$ cat src/rtl/encoder_8x3.sv
// Registered 8-to-3 priority encoder with sticky request buffering and a
// valid/ready output register; return path for decoder_3x8.
module encoder_8x3 (
  input  logic       clk,
  input  logic       rst_n,
  input  logic       enable,
  input  logic       d0,
  input  logic       d1,
  input  logic       d2,
  input  logic       d3,
  input  logic       d4,
  input  logic       d5,
  input  logic       d6,
  input  logic       d7,
  output logic [2:0] s,
  output logic       valid,
  input  logic       ready,
  output logic [7:0] pending,
  output logic       overflow
);

  typedef enum logic {
    EMPTY = 1'b0,
    FULL  = 1'b1
  } state_t;

  state_t     state, state_nxt;
  logic [7:0] d_vec, d_q, evt;
  logic [7:0] clr, pending_nxt;
  logic [2:0] win, s_nxt;
  logic       overflow_nxt;

  assign d_vec = {d7, d6, d5, d4, d3, d2, d1, d0};
  assign evt   = d_vec & ~d_q;
  assign valid = (state == FULL);

  // Ascending scan: the last set bit seen is the highest index, so d7 wins.
  always_comb begin
    win = '0;
    for (int i = 0; i < 8; i++) begin
      if (pending[i]) win = 3'(i);
    end
  end

  always_comb begin
    // NOTE: every output of this block gets a default first so no path
    // leaves a signal unassigned, which would infer a latch.
    state_nxt = state;
    s_nxt     = s;
    clr       = '0;
    case (state)
      EMPTY: begin
        if (|pending) begin
          state_nxt = FULL;
          s_nxt     = win;
          clr       = 8'(1) << win;
        end
      end
      FULL: begin
        if (ready) begin
          if (|pending) begin
            s_nxt = win;
            clr   = 8'(1) << win;
          end else begin
            state_nxt = EMPTY;
          end
        end
      end
    endcase
    // Overflow and the clear both look at pre-edge pending, so a fresh edge
    // on the bit being loaded simply re-arms it.
    pending_nxt  = (pending & ~clr) | (enable ? evt : 8'h00);
    overflow_nxt = overflow | (enable & (|(evt & pending)));
  end

  // NOTE: sequential state uses non-blocking assignments so every register
  // samples pre-edge values regardless of statement order.
  always_ff @(posedge clk) begin
    if (!rst_n) begin
      state    <= EMPTY;
      s        <= '0;
      pending  <= '0;
      overflow <= 1'b0;
      d_q      <= '0;
    end else begin
      state    <= state_nxt;
      s        <= s_nxt;
      pending  <= pending_nxt;
      overflow <= overflow_nxt;
      d_q      <= d_vec;
    end
  end

endmodule

$ cat config.mk
export PLATFORM = ihp-sg13g2
export DESIGN_NAME = encoder_8x3
export DESIGN_NICKNAME = d
export VERILOG_FILES = /design/src/rtl/encoder_8x3.sv
export SDC_FILE = /design/constraint.sdc
export NUM_CORES = 1
export LEC_CHECK = 0
export BUFFER_PORTS_ARGS = -buffer_cell sg13g2_buf_1
export CAP_MARGIN = 25
export CORE_AREA = 18 18 81 84
export DETAILED_ROUTE_END_ITERATION = 7
export DIE_AREA = 0 0 99 102
export PLACE_DENSITY = 0.75
export SKIP_CTS_REPAIR_TIMING = 1
export SLEW_MARGIN = 25
export SYNTH_ARGS = -nofsm -noshare
export SYNTH_HDL_FRONTEND = slang
export SYNTH_SLANG_ARGS = --single-unit
$ cat constraint.sdc
create_clock -name clk -period 1.6 [get_ports clk]
set_input_delay 0 -clock clk [delete_from_list [all_inputs] [get_ports clk]]
set_output_delay 0 -clock clk [all_outputs]
set_load 0.1 [all_outputs]
# == After elaboration in Yosys (flattened, before gate mapping) ==
# Cells that the tools add are included.
# totals
reg_bits,21
latchBits,0
ramBits,0
rom_bits,0
inputBits,12
output_inout_bits,13
elab_cells,35
memories,0
# classes
n_addsub,0
multipliers,0
div,0
n_lt_le_gt_ge,0
eq_ne,1
n_shift,1
muxes,17
bitwise,9
reduce_logical,2
# ops
cell,count
$and 8x8->8,3
$mux 8,3
$mux 3,7
$not 8->8,2
$pmux 8 s2,1
$reduce_or 8->1,2
$or 8x8->8,1
$shl 1x3->8 const A,1
$pmux 3 s2,1
$mux 1,3
$mux 2,1
$ne 2x2->1 const B,1
$pmux 1 s2,1
$and 1x1->1,1
$not 1->1,1
$or 1x1->1,1

# == Longest topological paths before layout ==
# Gate-level depths: netlist of run 1.
# logic_depth
ltp_word,14
ltp_mapped,4
ltp_nobuf,4

# == Worst setup path before layout of run 1 ==
# Ideal clock, no wire load.
# synth_path
path_kind,flip-flop to flip-flop
from,register pending[5]
to,register pending[0]
setup_time_ns,0.123
arrival_ns,1.006
t_required_ns,1.477
setup_slack_ns,0.471
path_stages_with_launch,5
n_path_buf,0
period_less_slack_ns,1.129
cell_sequence,dfrbpq_1 > or2_1 > nor4_2 > and4_1 > o21ai_1
# synth_via
elab_chain_cells,10
word_cells_on_any_way,11
cone_classes,1 x shift; 6 x mux; 3 x bitwise; 1 x reduce/logical
# synth_rtl
element,line_no,source
from (decl),18,"output logic [7:0] pending,"
from (signal assigned),88,pending <= pending_nxt;
$mux 3 (3 in a row),41,if (pending[i]) win = 3'(i);
$shl 1x3->8,"56, 63",
$mux 8 *,"53, 61",
$mux 8,60,if (ready) begin
$pmux 8 s2 *,51,case (state)
$not 8->8 *,72,pending_nxt = (pending & ~clr) | (enable ? evt : 8'h00);
$and 8x8->8 *,72,
$or 8x8->8 *,72,
# Mark *: on every way between the ends. The rest lies on a longest branch, timed or not.
# A chain may end at the register's enable or synchronous reset.

# == Worst setup path after layout of run 1 ==
# Same ends and word-level chain as after synthesis.

==> results of run 1 <==
==> where the power goes <==
group          internal (mW)  switching (mW)
clock network         0.0680           0.122
registers              0.750          0.0191
logic                 0.0727           0.170
total                  0.891           0.311
==> flip-flops by register name (all words and copies together), names as in the netlist <==
signal    cells
overflow      1
d_q           8
valid         1
pending       8
s             3
==> cell usage after synthesis, types with 3 or more instances <==
| cell type | count |
|---|---|
| sg13g2_and2_1 | 8 |
| sg13g2_dfrbpq_1 | 21 |
| sg13g2_nor2b_1 | 8 |
| sg13g2_nor4_2 | 3 |
| sg13g2_inv_1 | 4 |
| sg13g2_o21ai_1 | 9 |
| sg13g2_a21o_1 | 3 |
| sg13g2_nor3_1 | 4 |
| sg13g2_nand3_1 | 3 |
| sg13g2_a21oi_1 | 8 |
| sg13g2_nor2_1 | 8 |
| sg13g2_nand2_1 | 9 |
| sg13g2_or2_1 | 3 |
| sg13g2_a22oi_1 | 6 |
==> area by class of cell <==
class / count / area share
clock buffers: 5 / 0.01873
clock inverters: 3 / 0.006742
repair buffers: 39 / 0.1581
flip-flops and latches: 21 / 0.4247
multi-input cells: 80 / 0.3199
inverters: 4 / 0.008989
tie cells: 21 / 0.06292
==> layer usage <==
metal | up-vias | part of all wire | GRT usage
Metal1 | 498 | - | -
Metal2 | 385 | 0.58 | 0.1462
Metal5 | - | 0 | 0
Metal4 | 0 | 0.032 | 0.0004701
Metal3 | 24 | 0.39 | 0.06986
==> critical path: cells and delay by family (launching register included) <==
family          cells  cell delay [ns]
flops               1             0.25
simple gates        3             0.52
compound gates      1             0.06
==> worst min-delay path by stage <==
stage                      from    endpoint  slack, ns  cells past startpoint
final                     rst_n  pending[2]       0.02                      3
after global routing      rst_n  pending[2]       0.04                      3
after CTS                    d1      d_q[1]      -0.07                      2
after detailed placement     d0      d_q[0]       0.16                      2
after global placement       d0      d_q[0]       0.16                      2
after floorplan              d0      d_q[0]       0.09                      1
==> logic make-up after synthesis <==
kind of cell / after synthesis
flip-flops: 21
other: 1
AND/OR/NAND/NOR: 54
buffers and inverters: 7
AO/OA/AOI/OAI: 26
==> metrics by stage <==
step	power [mW]	setup slack (ns)	cells	hold WS (ns)	instance area, µm²
floorplan	0.9651	0.4709	129	0.08654	2014
global placement	1.003	0.7289	154	0.1590	2181
detailed placement	1.008	0.6848	154	0.1590	2181
CTS	1.190	0.6656	162	-0.06625	2243
global route	1.251	0.5556	173	0.04457	2422
finish	1.202	0.6611	173	0.01827	2422
==> run_summary.xml, run 1 <==
<?xml version="1.0" encoding="UTF-8"?>
<metrics>
  <group name="status">
    <metric name="status" unit="">finished clean</metric>
  </group>
  <group name="global_route">
    <metric name="global_route.usage.total" unit="">0.05215</metric>
    <metric name="grt_antenna_before_repair" unit="">0</metric>
    <metric name="grt_pass1_vias" unit="">903</metric>
    <metric name="grt-ovfl-total" unit="">0</metric>
    <metric name="pin_count_of_the_biggest_net_entering_global_routing" unit="">9</metric>
    <metric name="grt_first_pass_wirelength" unit="mm">5.536</metric>
  </group>
  <group name="synthesis">
    <metric name="netlist_instances" unit="">109</metric>
    <metric name="avgSynthCellArea" unit="µm²">17.15</metric>
    <metric name="synthXorXnorAreaFrac" unit="">0</metric>
    <metric name="synth.ff_latch_count" unit="">21</metric>
    <metric name="ys_warn_count" unit="">1</metric>
    <metric name="yosys.area.top_type" unit="">sg13g2_dfrbpq_1</metric>
    <metric name="synth_top_cell_area_share" unit="">0.5506</metric>
    <metric name="yosys-mux-area-fraction" unit="">0</metric>
    <metric name="synthTopCellsByArea" unit="">sg13g2_dfrbpq_1 55%, sg13g2_o21ai_1 4.4%, sg13g2_a21oi_1 3.9%, sg13g2_and2_1 3.9%, sg13g2_nor2b_1 3.9%</metric>
    <metric name="compound_gate_portion_of_the_synthesized_area" unit="">0.1378</metric>
    <metric name="sequential_element_share_of_the_synthesized_area" unit="">0.5506</metric>
    <metric name="synthSimpleGateAreaFrac" unit="">0.2767</metric>
    <metric name="synthesis.area" unit="mm²">0.001869</metric>
    <metric name="synth_top_flop_cell" unit="">sg13g2_dfrbpq_1</metric>
    <metric name="main_combinational_cell_family_by_area_after_synthesis" unit="">simple AND/OR/NAND/NOR gates</metric>
    <metric name="netlist-cell-type-count" unit="">22</metric>
  </group>
  <group name="cells_and_area">
    <metric name="mostFrequentLayoutCell" unit="">sg13g2_buf_1</metric>
    <metric name="seq_area" unit="mm²">0.001029</metric>
    <metric name="area_growth_syn_to_layout" unit="%">29.61</metric>
    <metric name="layout_common_cells" unit="">28 x sg13g2_buf_1, 21 x sg13g2_dfrbpq_1, 21 x sg13g2_tiehi</metric>
    <metric name="multiInputGateArea" unit="µm²">774.7</metric>
    <metric name="fin_util" unit="">0.6041</metric>
    <metric name="diodes" unit="">0</metric>
    <metric name="fillCellCount" unit="">228</metric>
    <metric name="final_net_count" unit="">184</metric>
    <metric name="proportion_of_layout_cells_with_a_drive_suffix_above_1" unit="">0.05780</metric>
  </group>
  <group name="power">
    <metric name="total_leakage_power" unit="nW">109.2</metric>
    <metric name="cellPowerDensity" unit="mW/mm²">496.1</metric>
    <metric name="worst_ir_drop_on_vdd" unit="mV">4.091</metric>
  </group>
  <group name="critical_path">
    <metric name="critical-path-slowest-cell" unit="">sg13g2_dfrbpq_1</metric>
    <metric name="worstRegToRegCells" unit="">4</metric>
    <metric name="path_cells" unit="">or2_1 &gt; nor4_2 &gt; and4_1 &gt; o21ai_1</metric>
    <metric name="worstPathRequired" unit="ns">1.70</metric>
    <metric name="regToRegEndpoint" unit="">pending[0]</metric>
    <metric name="critical_path_peak_fanout" unit="">8</metric>
    <metric name="worstSetupStartpoint" unit="">pending[5]</metric>
    <metric name="startpoint_type" unit="">register</metric>
    <metric name="crit_path_end_kind" unit="">register</metric>
    <metric name="critical-path-max-stage-delay" unit="ns">0.25</metric>
    <metric name="r2r_setup_slk" unit="ns">0.66</metric>
    <metric name="worst_ep_arrival_time" unit="ns">1.04</metric>
    <metric name="rr_startpoint" unit="">pending[5]</metric>
    <metric name="worstSetupEndpoint" unit="">pending[0]</metric>
    <metric name="path_class" unit="">reg -&gt; reg</metric>
  </group>
  <group name="route">
    <metric name="vias" unit="">907</metric>
    <metric name="first_iter_violations" unit="">31</metric>
    <metric name="drt-pass1-iter-count" unit="">4</metric>
    <metric name="detail_route.vias_per_cell" unit="">5.243</metric>
    <metric name="metal3RoutedLength" unit="mm">1.350</metric>
    <metric name="wl_per_cell" unit="µm">19.95</metric>
    <metric name="metal2_length" unit="mm">1.992</metric>
    <metric name="metal4_wirelength" unit="µm">109</metric>
    <metric name="routed_wl" unit="mm">3.452</metric>
    <metric name="ant_nets" unit="">0</metric>
    <metric name="drc" unit="">0</metric>
  </group>
  <group name="floorplanning">
    <metric name="fp.dieArea" unit="mm²">0.01010</metric>
    <metric name="die_w" unit="µm">99</metric>
    <metric name="floorplan.tapcells" unit="">0</metric>
    <metric name="row_count" unit="">17</metric>
    <metric name="ioPinCount" unit="">25</metric>
    <metric name="dieHeight" unit="µm">102</metric>
    <metric name="placeableCoreArea" unit="mm²">0.004010</metric>
    <metric name="floorplan.initialDensity" unit="">0.4661</metric>
  </group>
  <group name="sta">
    <metric name="number_of_max_fanout_violations_in_the_final_report" unit="">0</metric>
    <metric name="setup_total_negative_slack" unit="ns">0</metric>
    <metric name="report.final.slew_viol_count" unit="">0</metric>
    <metric name="setup_viol_count_final" unit="">0</metric>
    <metric name="finClkSkew" unit="ns">0.006829</metric>
    <metric name="max_freq" unit="MHz">1065</metric>
    <metric name="grt_setup_unrepaired" unit="">no</metric>
    <metric name="hold_violations" unit="">0</metric>
    <metric name="timing.final.crit_share" unit="">0.5868</metric>
    <metric name="finalWorstPathRequiredPeriod" unit="ns">0.9389</metric>
    <metric name="worst_slew_pin_slew" unit="ns">0.4334</metric>
    <metric name="slew-limit-headroom" unit="">0.8272</metric>
  </group>
  <group name="clock_network">
    <metric name="clock_tree_from_tritoncts" unit="">done</metric>
    <metric name="worst_skew_pair.late_latency" unit="ns">0.21</metric>
    <metric name="cts-buffers-inserted" unit="">5</metric>
    <metric name="htree_levels" unit="">2</metric>
    <metric name="clock_tree.buffer_depth" unit="">2</metric>
    <metric name="clk_pin_slew_worst_paths" unit="ns">0.07</metric>
    <metric name="cts.sink_count" unit="">21</metric>
    <metric name="cts_root_buf" unit="">sg13g2_buf_2</metric>
  </group>
  <group name="hold_path">
    <metric name="min_path_type" unit="">in -&gt; reg</metric>
  </group>
  <group name="placed_design">
    <metric name="port-buffer-count" unit="">24</metric>
    <metric name="dp_hpwl" unit="mm">2.666</metric>
    <metric name="gp_congestion" unit="">0.4724</metric>
  </group>
  <group name="flow_run">
    <metric name="timing.max_cap.violations" unit="">0</metric>
  </group>
</metrics>
No activity file was read; power rests on OpenSTA's default activity.
==> inputs of run 2 (changes only) <==
--- a/config.mk
+++ b/config.mk
@@ -5,12 +5,13 @@
 export SDC_FILE = /design/constraint.sdc
 export NUM_CORES = 1
 export LEC_CHECK = 0
+export ABC_AREA = 1
 export BUFFER_PORTS_ARGS = -buffer_cell sg13g2_buf_1
 export CAP_MARGIN = 25
 export CORE_AREA = 18 18 81 84
 export DETAILED_ROUTE_END_ITERATION = 7
 export DIE_AREA = 0 0 99 102
-export PLACE_DENSITY = 0.75
+export PLACE_DENSITY = 0.74
 export SKIP_CTS_REPAIR_TIMING = 1
 export SLEW_MARGIN = 25
 export SYNTH_ARGS = -nofsm -noshare
==> constraint.sdc (replaced) <==
create_clock -name clk -period 0.9 [get_ports clk]
set_input_delay 0 -clock clk [delete_from_list [all_inputs] [get_ports clk]]
set_output_delay 0 -clock clk [all_outputs]
set_load 0.1 [all_outputs]
==> run 2 against run 1 <==
The flow now finishes with violations (negative setup slack). Critical path depth is 2 higher. Synthesized cell count increased by 14%. Routed wire length rose by 6.7%. Largest cell class unchanged. Highest routed layer unchanged.
==> run_summary.xml, run 2 <==
<?xml version="1.0" encoding="UTF-8"?>
<metrics>
  <group name="critical_path">
    <metric name="worstRegToRegCells" unit="">6</metric>
    <metric name="critical-path-slowest-cell" unit="">sg13g2_dfrbpq_2</metric>
    <metric name="rr_startpoint" unit="">pending[7]</metric>
    <metric name="worst_ep_arrival_time" unit="ns">1.02</metric>
    <metric name="path_class" unit="">reg -&gt; reg</metric>
    <metric name="critical_path.most_common_cell" unit="">sg13g2_nor2_2</metric>
    <metric name="critical-path-max-stage-delay" unit="ns">0.20</metric>
    <metric name="worstPathRequired" unit="ns">0.99</metric>
    <metric name="r2r_setup_slk" unit="ns">-0.03</metric>
    <metric name="startpoint_type" unit="">register</metric>
    <metric name="regToRegEndpoint" unit="">pending[0]</metric>
    <metric name="critical_path_peak_fanout" unit="">4</metric>
    <metric name="path_cells" unit="">nor2_2 &gt; nand3_1 &gt; nor2_2 &gt; nand2_2 &gt; o21ai_1 &gt; a21oi_1</metric>
    <metric name="critical_path.n_buffers_inverters" unit="">0</metric>
    <metric name="crit_path_end_kind" unit="">register</metric>
    <metric name="critical-path-top-delay-family" unit="">simple AND/OR/NAND/NOR gates</metric>
  </group>
  <group name="route">
    <metric name="wl_per_cell" unit="µm">18.98</metric>
    <metric name="ant_nets" unit="">0</metric>
    <metric name="detail_route.vias_per_cell" unit="">4.876</metric>
    <metric name="drt-pass1-iter-count" unit="">4</metric>
    <metric name="first_iter_violations" unit="">77</metric>
    <metric name="routed_wl" unit="mm">3.682</metric>
    <metric name="drc" unit="">0</metric>
    <metric name="route.top_layer_used" unit="">Metal4</metric>
    <metric name="vias" unit="">946</metric>
    <metric name="metal2_length" unit="mm">2.145</metric>
    <metric name="metal4_wirelength" unit="µm">57</metric>
    <metric name="metal3RoutedLength" unit="mm">1.479</metric>
  </group>
  <group name="floorplanning">
    <metric name="floorplan.initialDensity" unit="">0.4593</metric>
    <metric name="placeableCoreArea" unit="mm²">0.004010</metric>
    <metric name="floorplan.tapcells" unit="">0</metric>
    <metric name="die_w" unit="µm">99</metric>
    <metric name="ioPinCount" unit="">25</metric>
    <metric name="fp.dieArea" unit="mm²">0.01010</metric>
    <metric name="row_count" unit="">17</metric>
    <metric name="dieHeight" unit="µm">102</metric>
  </group>
  <group name="synthesis">
    <metric name="netlist_instances" unit="">124</metric>
    <metric name="sequential_element_share_of_the_synthesized_area" unit="">0.5586</metric>
    <metric name="netlist-cell-type-count" unit="">16</metric>
    <metric name="synthTopCellsByArea" unit="">sg13g2_dfrbpq_1 56%, sg13g2_inv_1 8.0%, sg13g2_nand2_1 7.9%, sg13g2_nand3_1 7.9%, sg13g2_a21oi_1 6.4%</metric>
    <metric name="yosys.area.top_type" unit="">sg13g2_dfrbpq_1</metric>
    <metric name="synthTopCellsByCount" unit="">27 x sg13g2_inv_1, 21 x sg13g2_dfrbpq_1, 20 x sg13g2_nand2_1</metric>
    <metric name="synth.ff_latch_count" unit="">21</metric>
    <metric name="synthesis.area" unit="mm²">0.001842</metric>
    <metric name="synth_top_cell_area_share" unit="">0.5586</metric>
    <metric name="avgSynthCellArea" unit="µm²">14.85</metric>
    <metric name="ys_warn_count" unit="">1</metric>
    <metric name="most_common_cell_in_the_netlist" unit="">sg13g2_inv_1</metric>
    <metric name="synth_top_flop_cell" unit="">sg13g2_dfrbpq_1</metric>
  </group>
  <group name="cells_and_area">
    <metric name="final_net_count" unit="">205</metric>
    <metric name="layout_common_cells" unit="">29 x sg13g2_inv_1, 23 x sg13g2_buf_1, 21 x sg13g2_tiehi</metric>
    <metric name="multiInputGateArea" unit="µm²">667.7</metric>
    <metric name="fillCellCount" unit="">227</metric>
    <metric name="mostFrequentLayoutCell" unit="">sg13g2_inv_1</metric>
    <metric name="area_growth_syn_to_layout" unit="%">36.16</metric>
    <metric name="diodes" unit="">0</metric>
    <metric name="top_regs" unit="">d_q (8), pending (8), s (3)</metric>
    <metric name="fin_util" unit="">0.6253</metric>
    <metric name="seq_area" unit="mm²">0.001045</metric>
    <metric name="proportion_of_layout_cells_with_a_drive_suffix_above_1" unit="">0.2062</metric>
  </group>
  <group name="sta">
    <metric name="worst_slew_pin_slew" unit="ns">0.2202</metric>
    <metric name="slew-limit-headroom" unit="">0.9122</metric>
    <metric name="finalWorstPathRequiredPeriod" unit="ns">0.9350</metric>
    <metric name="timing.final.crit_share" unit="">1.039</metric>
    <metric name="report.final.slew_viol_count" unit="">0</metric>
    <metric name="hold_violations" unit="">0</metric>
    <metric name="setup_viol_count_final" unit="">5</metric>
    <metric name="timing.final.ws_setup" unit="ns">-0.03498</metric>
    <metric name="finClkSkew" unit="ns">0.003936</metric>
    <metric name="max_freq" unit="MHz">1070</metric>
    <metric name="number_of_max_fanout_violations_in_the_final_report" unit="">0</metric>
    <metric name="grt_setup_unrepaired" unit="">yes</metric>
  </group>
  <group name="clock_network">
    <metric name="cts_root_buf" unit="">sg13g2_buf_2</metric>
    <metric name="worst_skew_pair.late_latency" unit="ns">0.20</metric>
    <metric name="htree_levels" unit="">2</metric>
    <metric name="clock_tree_from_tritoncts" unit="">done</metric>
    <metric name="cts-buffers-inserted" unit="">5</metric>
    <metric name="clock_tree.buffer_depth" unit="">2</metric>
    <metric name="clk_pin_slew_worst_paths" unit="ns">0.07</metric>
    <metric name="cts.sink_count" unit="">21</metric>
  </group>
  <group name="global_route">
    <metric name="pin_count_of_the_biggest_net_entering_global_routing" unit="">9</metric>
    <metric name="global_route.usage.total" unit="">0.05215</metric>
    <metric name="grt_first_pass_wirelength" unit="mm">5.500</metric>
    <metric name="grt_antenna_before_repair" unit="">0</metric>
    <metric name="grt_pass1_vias" unit="">879</metric>
    <metric name="grt-ovfl-total" unit="">0</metric>
  </group>
  <group name="power">
    <metric name="total_leakage_power" unit="nW">105.3</metric>
    <metric name="cellPowerDensity" unit="mW/mm²">862.6</metric>
    <metric name="worst_ir_drop_on_vdd" unit="mV">6.372</metric>
    <metric name="p_total" unit="mW">2.163</metric>
  </group>
  <group name="hold_path">
    <metric name="min_delay_path_depth" unit="">4</metric>
    <metric name="timing.hold.worst.start" unit="">ready</metric>
    <metric name="min_path_type" unit="">in -&gt; reg</metric>
    <metric name="min_delay_worst_endpoint" unit="">pending[7]</metric>
  </group>
  <group name="placed_design">
    <metric name="port-buffer-count" unit="">24</metric>
    <metric name="gp_congestion" unit="">0.4717</metric>
    <metric name="dp_hpwl" unit="mm">2.725</metric>
  </group>
  <group name="status">
    <metric name="violations" unit="">negative setup slack</metric>
    <metric name="status" unit="">complete, but fails checks</metric>
  </group>
  <group name="flow_run">
    <metric name="timing.max_cap.violations" unit="">0</metric>
  </group>
</metrics>
-- run 2: power by group --
part	switching [mW]	total [mW]	internal [mW]
Sequential	0.0280	1.37	1.34
Combinational	0.332	0.461	0.129
Clock	0.209	0.330	0.121
Total	0.568	2.16	1.59
-- run 2: how the worst max path moves through the flow --
stage                from          to  slack, ns  cells after the start
6_report       pending[7]  pending[0]      -0.03                      6
5_1_grt        pending[7]  pending[0]      -0.11                      6
4_1_cts        pending[6]  pending[0]      -0.02                      6
3_5_place_dp   pending[6]  pending[0]     -0.005                      6
3_3_place_gp   pending[2]        s[0]     -0.002                      5
2_1_floorplan  pending[7]  pending[2]      -0.06                      6
-- run 2: kinds of logic (layout without fill, tap and decap cells) --
family          Yosys count  in the layout  share of synthesized area
buf+inv                  30             80                    0.09163
flops                    21             21                     0.5586
compound gates           23             23                     0.1163
simple gates             49             49                     0.2296
other cells               1             21                   0.003941
-- run 2: metal layers --
layer / vias to the layer above / track usage
Metal3: 16 / 0.07395
Metal1: 526 / -
Metal5: - / 0
Metal2: 404 / 0.1415
Metal4: 0 / 0
-- run 2: worst min-delay path, delay by kind of cell --
family	cells	cell delay (ns)
AO/OA/AOI/OAI	1	0.05
AND/OR/NAND/NOR	2	0.08
buffers and inverters	1	0.06
-- run 2: stage by stage --
step	hold slack [ns]	setup TNS (ns)	setup WS, ns	instances	cell area (µm²)
after CTS	-0.06699	-0.04692	-0.01881	177	2275
after floorplan	0.07935	-0.3320	-0.05919	144	2009
after global routing	0.01501	-0.3956	-0.1102	194	2508
after detailed placement	0.1563	-0.005014	-0.005014	169	2214
after global placement	0.1507	-0.001527	-0.001527	169	2214
final	0.02165	-0.06270	-0.03498	194	2508
-- run 2: final cells by class --
type / count / area share
inverter: 27 / 0.05933
timing repair buffer: 45 / 0.1722
clock inverter: 3 / 0.006512
clock buffer: 5 / 0.01809
tie: 21 / 0.06078
multi-input combinational: 72 / 0.2663
sequential: 21 / 0.4168
